**config.mk**
```make
export PLATFORM = asap7
export DESIGN_NAME = iobuff_dir_sequencer
export DESIGN_NICKNAME = d
export VERILOG_FILES = /design/src/rtl/iobuff_dir_sequencer.sv
export SDC_FILE = /design/constraint.sdc
export NUM_CORES = 1
export LEC_CHECK = 0
export BUFFER_PORTS_ARGS = -buffer_cell BUFx2_ASAP7_75t_R
export CORE_MARGIN = 1
export CORE_UTILIZATION = 47
export CORNER = BC
export CTS_CLUSTER_DIAMETER = 20
export DETAILED_ROUTE_END_ITERATION = 8
export PLACE_DENSITY = 0.68
export SYNTH_ARGS = -nofsm -noshare
export SYNTH_HDL_FRONTEND = slang
export SYNTH_SLANG_ARGS = --single-unit
```
**constraint.sdc**
```tcl
# times in ps, capacitances in fF
create_clock -name clk -period 540 [get_ports clk]
set_clock_uncertainty 20 [all_clocks]
set_input_delay 108 -clock clk [delete_from_list [all_inputs] [get_ports clk]]
set_output_delay 108 -clock clk [all_outputs]
set_load 2 [all_outputs]
```
**src/rtl/iobuff_dir_sequencer.sv**
```systemverilog
// ---------------------------------------------------------------------------
// iobuff_dir_sequencer
//
// Applies per-pin configuration changes (direction, open-drain, output enable)
// to a bank of iobuff level-shifter channels.
//
// Break-before-make ordering keeps the FPGA pin and the external buffer from
// driving against each other:
//   1. Drop oe.
//   2. Wait out a guard time.
//   3. Change dir/od.
//   4. Wait out a settle time.
//   5. Restore oe.
//
// When dir/od already match the request, only oe is updated, in one edge.
//
// Parameters:
//   N_PINS   - number of iobuff channels (1..16)
//   DEADTIME - guard/settle length in clk cycles (1..255)
//   PW       - pin index width
//
// Ports:
//   clk, rst                      - clock, synchronous active-high reset
//   cfg_valid/cfg_ready           - request handshake
//   cfg_pin, cfg_dir, cfg_od,
//   cfg_oe                        - request fields, latched at acceptance
//   kill                          - level: tristate every pin, abort request
//   pin_oe, pin_dir, pin_od       - per-channel controls to the iobuff bank
//   done                          - one-cycle pulse: request completed
//   err                           - one-cycle pulse: request rejected or
//                                   oe clamped
// ---------------------------------------------------------------------------
module iobuff_dir_sequencer #(
    parameter int N_PINS   = 4,
    parameter int DEADTIME = 4,
    parameter int PW       = (N_PINS > 1) ? $clog2(N_PINS) : 1
) (
    input  logic              clk,
    input  logic              rst,
    input  logic              cfg_valid,
    output logic              cfg_ready,
    input  logic [PW-1:0]     cfg_pin,
    input  logic              cfg_dir,
    input  logic              cfg_od,
    input  logic              cfg_oe,
    input  logic              kill,
    output logic [N_PINS-1:0] pin_oe,
    output logic [N_PINS-1:0] pin_dir,
    output logic [N_PINS-1:0] pin_od,
    output logic              done,
    output logic              err
);

    typedef enum logic [1:0] {
        IDLE,
        GUARD,
        SETTLE
    } state_t;

    localparam logic [7:0] CNT_RELOAD = 8'(DEADTIME - 1);
    // One extra bit so an index equal to N_PINS can still be represented.
    localparam logic [PW:0] PIN_LIMIT = (PW + 1)'(N_PINS);

    state_t            state_q,     state_d;
    logic [7:0]        cnt_q,       cnt_d;
    logic [PW-1:0]     req_pin_q,   req_pin_d;
    logic              req_dir_q,   req_dir_d;
    logic              req_od_q,    req_od_d;
    logic              req_oe_q,    req_oe_d;
    logic              req_clamp_q, req_clamp_d;
    logic [N_PINS-1:0] pin_oe_q,    pin_oe_d;
    logic [N_PINS-1:0] pin_dir_q,   pin_dir_d;
    logic [N_PINS-1:0] pin_od_q,    pin_od_d;
    logic              done_q,      done_d;
    logic              err_q,       err_d;

    logic [N_PINS-1:0] cfg_sel;
    logic [N_PINS-1:0] req_sel;
    logic              pin_ok;
    logic              cur_dir;
    logic              cur_od;
    logic              eff_oe;
    logic              clamp;

    assign cfg_ready = (state_q == IDLE) && !kill;

    // One-hot channel selects.
    // Out-of-range indices simply select nothing, so the pin vectors are
    // never indexed past their width.
    always_comb begin
        cfg_sel = '0;
        req_sel = '0;
        for (int i = 0; i < N_PINS; i++) begin
            cfg_sel[i] = (cfg_pin == PW'(i));
            req_sel[i] = (req_pin_q == PW'(i));
        end
    end

    assign pin_ok  = ({1'b0, cfg_pin} < PIN_LIMIT);
    assign cur_dir = |(pin_dir_q & cfg_sel);
    assign cur_od  = |(pin_od_q & cfg_sel);
    // Driving the FPGA pin while the buffer points inward is illegal.
    // Such a request is clamped to oe = 0.
    assign eff_oe  = cfg_oe & cfg_dir;
    assign clamp   = cfg_oe & ~cfg_dir;

    // Next-state logic.
    // kill outranks any request; rst is handled in the register block below.
    always_comb begin
        state_d     = state_q;
        cnt_d       = cnt_q;
        req_pin_d   = req_pin_q;
        req_dir_d   = req_dir_q;
        req_od_d    = req_od_q;
        req_oe_d    = req_oe_q;
        req_clamp_d = req_clamp_q;
        pin_oe_d    = pin_oe_q;
        pin_dir_d   = pin_dir_q;
        pin_od_d    = pin_od_q;
        done_d      = 1'b0;
        err_d       = 1'b0;

        if (kill) begin
            pin_oe_d = '0;
            state_d  = IDLE;
            cnt_d    = '0;
        end else begin
            case (state_q)
                IDLE: begin
                    if (cfg_valid) begin
                        if (!pin_ok) begin
                            err_d = 1'b1;
                        end else if (cur_dir == cfg_dir && cur_od == cfg_od) begin
                            // Fast path: no direction change, so oe can move
                            // immediately.
                            pin_oe_d = (pin_oe_q & ~cfg_sel) | ({N_PINS{eff_oe}} & cfg_sel);
                            done_d   = 1'b1;
                            err_d    = clamp;
                        end else begin
                            pin_oe_d    = pin_oe_q & ~cfg_sel;
                            req_pin_d   = cfg_pin;
                            req_dir_d   = cfg_dir;
                            req_od_d    = cfg_od;
                            req_oe_d    = eff_oe;
                            req_clamp_d = clamp;
                            cnt_d       = CNT_RELOAD;
                            state_d     = GUARD;
                        end
                    end
                end
                GUARD: begin
                    if (cnt_q == 8'd0) begin
                        pin_dir_d = (pin_dir_q & ~req_sel) | ({N_PINS{req_dir_q}} & req_sel);
                        pin_od_d  = (pin_od_q & ~req_sel) | ({N_PINS{req_od_q}} & req_sel);
                        cnt_d     = CNT_RELOAD;
                        state_d   = SETTLE;
                    end else begin
                        cnt_d = cnt_q - 8'd1;
                    end
                end
                SETTLE: begin
                    if (cnt_q == 8'd0) begin
                        pin_oe_d = (pin_oe_q & ~req_sel) | ({N_PINS{req_oe_q}} & req_sel);
                        done_d   = 1'b1;
                        err_d    = req_clamp_q;
                        state_d  = IDLE;
                    end else begin
                        cnt_d = cnt_q - 8'd1;
                    end
                end
                default: begin
                    state_d = IDLE;
                end
            endcase
        end
    end

    // All state and registered outputs.
    always_ff @(posedge clk) begin
        if (rst) begin
            state_q     <= IDLE;
            cnt_q       <= '0;
            req_pin_q   <= '0;
            req_dir_q   <= 1'b0;
            req_od_q    <= 1'b0;
            req_oe_q    <= 1'b0;
            req_clamp_q <= 1'b0;
            pin_oe_q    <= '0;
            pin_dir_q   <= '0;
            pin_od_q    <= '0;
            done_q      <= 1'b0;
            err_q       <= 1'b0;
        end else begin
            state_q     <= state_d;
            cnt_q       <= cnt_d;
            req_pin_q   <= req_pin_d;
            req_dir_q   <= req_dir_d;
            req_od_q    <= req_od_d;
            req_oe_q    <= req_oe_d;
            req_clamp_q <= req_clamp_d;
            pin_oe_q    <= pin_oe_d;
            pin_dir_q   <= pin_dir_d;
            pin_od_q    <= pin_od_d;
            done_q      <= done_d;
            err_q       <= err_d;
        end
    end

    assign pin_oe  = pin_oe_q;
    assign pin_dir = pin_dir_q;
    assign pin_od  = pin_od_q;
    assign done    = done_q;
    assign err     = err_q;

endmodule

```
# [Word level (Yosys, flattened, before mapping)]
# Cells that the tools add are included.
[classes] bitwise_logic=21 addsub=1 reduce_logical=17 eq_ne=15 mux=22
[ops] cell="4-bit AND" count=10
[ops] cell="8-bit 2-to-1 mux" count=4
[ops] cell="8-bit case mux with 3 select lines" count=1
[ops] cell="4-bit OR" count=4
[ops] cell="4-bit 2-to-1 mux" count=3
[ops] cell="4-bit AND reduction" count=3
[ops] cell="2-bit == test (second input constant)" count=5
[ops] cell="2-bit inequality test (second input constant)" count=5
[ops] cell="8-bit logical NOT" count=1
[ops] cell="2-bit 2-to-1 mux" count=4
[ops] cell="4-bit inverter" count=2
[ops] cell="4-bit case mux with 2 select lines" count=1
[ops] cell="4-bit OR reduction" count=2
[ops] cell="8-bit by 1-bit subtractor with 8-bit output (second input constant)" count=1
[ops] cell="2-bit by 1-bit == test with 1-bit output (second input constant)" count=3
[ops] cell="2-bit logical NOT" count=3
[ops] cell="1-bit 2-to-1 mux" count=6
[ops] cell="2-bit case mux with 3 select lines" count=1
[ops] cell="3-bit AND reduction" count=2
[ops] cell="1-bit case mux with 2 select lines" count=2
[ops] cell="1-bit inverter" count=3
[ops] cell="3-bit nonzero test" count=1
[ops] cell="1-bit AND" count=2
[ops] cell="1-bit == test" count=2
[ops] cell="4 further kinds" count=5
[word_totals] in_bits=9 elab_cells=88 regBits=30

# [Longest topological paths before layout]
[logic_depth] depth_word=8 ltp_mapped=10 mapped_depth_nobuf=7

# [Least setup slack after synthesis]
# OpenSTA, ideal clock, no wires.
[synth_path] path_type="input-to-reg" from="input port cfg_pin[0]" to="register req_oe_q" required_ps=504.8 stages=10 arrival_ps=303.3 setup_ps=15.2 path_slack_ps=201.5 path_buffers=3 cell_sequence="BUFx6f > INVx2 > OA211x2 > OR3x1 > OA211x2 > BUFx6f > OR5x1 > BUFx6f > NAND2x1 > OA211x2"
[synth_between] elab_chain_cells=7 elab_cells_between_ends=13 cone_classes="5 x eq/ne; 3 x bitwise; 5 x reduce/logical"
[synth_lines] element="start, declared" line="42" source="input logic [PW-1:0] cfg_pin,"
[synth_lines] element="2-bit by 1-bit == test with 1-bit output, or another cell as far along" line="94" source="cfg_sel[i] = (cfg_pin == PW'(i));"
[synth_lines] element="4-bit AND (on tied branches)" line="100, 101"
[synth_lines] element="4-bit OR reduction (on tied branches)" line="100, 101"
[synth_lines] element="1-bit == test" line="133" source="end else if (cur_dir == cfg_dir && cur_od == cfg_od) begin"
[synth_lines] element="1-bit logical AND (*)" line="133"
[synth_lines] element="1-bit inverter (no line) (*)"
[synth_lines] element="4-bit AND reduction (no line) (*)"
[synth_lines] element="end signal, assigned" line="199" source="req_oe_q <= req_oe_d;"
[synth_lines] element="end, declared" line="69" source="logic req_oe_q, req_oe_d;"
# Mark *: on every way between the ends. The rest lies on a longest branch, timed or not.
# A chain may end at the register's enable or synchronous reset.

# [Worst setup path after layout]
[layout_path] from="input port cfg_pin[1]" to="register req_clamp_q"
[layout_between] elab_chain_cells=7 elab_cells_between_ends=13 cone_classes="5 x eq/ne; 3 x bitwise; 5 x reduce/logical"
[layout_lines] element="2-bit by 1-bit == test with 1-bit output, or another cell as far along" line="94"
[layout_lines] element="4-bit AND (on tied branches)" line="100, 101"
[layout_lines] element="4-bit OR reduction (on tied branches)" line="100, 101"
[layout_lines] element="1-bit == test" line="133"
[layout_lines] element="1-bit logical AND (*)" line="133"
[layout_lines] element="1-bit inverter (no line) (*)"
[layout_lines] element="4-bit AND reduction (no line) (*)"
[layout_lines] element="end signal, assigned" line="200" source="req_clamp_q <= req_clamp_d;"
[layout_lines] element="end, declared" line="70" source="logic req_clamp_q, req_clamp_d;"
# Marked as above.

==> impl_results.md <==
- Pwr/cell area: 6360 nW/um^2
- Top-count cell post-synth: NAND2x1
- Share of flip-flops with an asynchronous set or reset: 0%
- Worst Path Max Fanout: 17
- Htree depth: 2
- Final Hold Vio Count: 0
- Top_reg_cell synth: DFFHQNx1
- DR DRC count: 0
- Warnings from Yosys: 1
- Core footprint: 58.0 sq um
- Status: completed
- Layout Utilization: 53.0%
- Starting DRT DRC Count: 76
- Count of cell types in the netlist: 26
- WHS Path Cells: 1
- Synthesized net count: 247
- Clock buffer depth: 2
- Yosys top cell by area: DFFHQNx1
- Total die area: 94.6 sq um
- Layout cell share with drive strength beyond 1: 34.3%
- Clock sink total: 30
- Buffers on Ports: 23
- Vias in the first global route: 1,927
- Antenna cells: 0
- Top cell type's share of synthesized area: 31.2%
- Peak Freq: 3000 MHz
- Synth top cells by count: NAND2x1 (31), DFFHQNx1 (30), INVx1 (29)
- Worst-Skew Late Latency: 38 ps
- DR vias/cell: 6.95
- RSZ-0062 raised after global routing: no
- Post-CTS setup buffers: 0
- Worst slew pin tran: 106 ps
- Crit end category: register
- Total GRT Usage: 6.98%
- Post-Route Setup TNS: 0 ps
- Global-route wire length before repair: 877 um
- Syn Std Cell Area: 28.1 sq um
- Total Wirelength: 529 um
- Yosys reg bits: 30
- Root buf cell: BUFx2
- TritonCTS clock tree: done
- Final period util: 61.7%
- Post-DP HPWL: 391 um
- Antenna viol nets, final: 0
- Post-synthesis sequential area ratio: 31.2%
- Worst endpoint required time: 549 ps
- Setup CP Type: in -> reg
- Seq. cell area: 8.75 sq um
- Setup violators final: 0
- WP data arrival: 342 ps
- R2R cell count: 7
- Largest net degree at the start of global routing: 20
- Ports: 24
- Global route overflow: 0
- Multi-input gate area: 16.6 sq um
- Fill count: 350
- Die Wd: 9.73 um
- WHS: 17.8 ps
- WL per Instance: 1.71 um
- Maxcap violations: 0
- Initial Utilization: 48.4%
- Area grow syn2layout: 9.56%
- Drt first pass iters: 4
- FP Rows: 28
- Final min period: 333 ps
- Worst hold-check path type: reg -> reg
- Synth area leaders: DFFHQNx1 (31%), OA211x2 (11%), NAND2x1 (9.7%)
- Cts hold-fix bufs: 0
- Final net count: 262
- VDD IR-drop max: 1.40 mV
- Fin. max-slew vios: 0
- Leakage power: 19.4 nW
- Total CTS buffers: 5
- Syn Area/Cell: 0.118 sq um
- Die Y: 9.73 um
- Clock Pin Slew Worst Setup and Hold Paths: 22 ps
- Vias: 2,155
- Gpl congestion: 0.537
- Type of origin of the critical path: input port
- Relative slew slack: 66.9%
- Post-cts resize count: 0
- Post-Syn Instances: 238
-- critical path, stage by stage --
cell and delay, ps:
BUFx2 24, NAND2x1 8, OA211x2 28, OR3x1 20
OA211x2 46, OR5x1 66, NAND2x1 15, OA211x2 21
-- registers in the layout (all words and copies together) (netlist names) --
register / cells
cnt_q: 8
pin_oe: 4
state_q: 2
req_clamp_q: 1
err: 1
req_oe_q: 1
done: 1
req_od_q: 1
pin_od: 4
req_pin_q: 2
pin_dir: 4
req_dir_q: 1
-- worst paths after layout --
kind              start           to  slack (ps)
min            cnt_q[7]     cnt_q[7]          18
min reg2reg    cnt_q[7]     cnt_q[7]          18
max          cfg_pin[1]  req_clamp_q         207
max reg2reg   pin_od[3]  req_clamp_q         260
-- metrics by stage --
step                      cell area, sq um  power (mW)  setup WS (ps)  instances
after global placement                30.0       0.137            167        302
after global routing                  30.7       0.201            200        310
final                                 30.7       0.196            207        310
after CTS                             30.7       0.196            208        310
after floorplan                       28.1       0.134            201        238
after detailed placement              30.0       0.137            164        302
-- layout by cell type (no fill, tap or decap) --
master / n
INVx2: 1
OA21x2: 11
OAI21x1: 3
XNOR2x2: 1
AND2x2: 12
AO32x1: 2
AOI211x1: 3
AOI221x1: 1
OR5x1: 2
BUFx4f: 1
OR3x1: 4
NOR3x1: 2
OA211x2: 27
BUFx2: 29
AND3x1: 15
AO21x1: 15
NOR2x1: 9
AND4x1: 3
INVx1: 29
OR4x1: 9
DFFHQNx1: 30
OR2x2: 4
BUFx12: 1
NAND3x1: 3
AOI21x1: 6
NAND2x1: 31
-- report_power, final --
group / switching (mW) / leakage (nW) / internal (mW)
combinational: 0.0232 / 13.9 / 0.0185
clock: 0.0301 / 0.576 / 0.0316
sequential: 0.00454 / 4.92 / 0.0875
-- per-layer routing --
| layer | wire [um] | global-route usage (%) |
|---|---|---|
| M2 | 222 | 16.6 |
| M3 | 242 | 12.9 |
| M4 | 53 | 2.83 |
| M5 | 9 | 1.67 |
| M6 | 0 | 0 |
| M7 | 0 | 0 |
-- area by class of cell --
class / instances / share of cell area (%)
repair buffers: 23 / 5.45
inverters: 30 / 4.31
well taps: 56 / 5.31
clock buffers: 8 / 2.56
multi-input cells: 163 / 53.9
flip-flops and latches: 30 / 28.4
-- logic make-up (layout without fill, tap and decap cells) --
family	Yosys count	count (layout)	share of synthesized area [%]
buf+inv	45	61	9.77
xor+xnor	1	1	0.571
simple gates	94	94	31.4
compound gates	68	68	27.1
flops	30	30	31.2
Note: power is estimated with default switching activity, not from simulation.
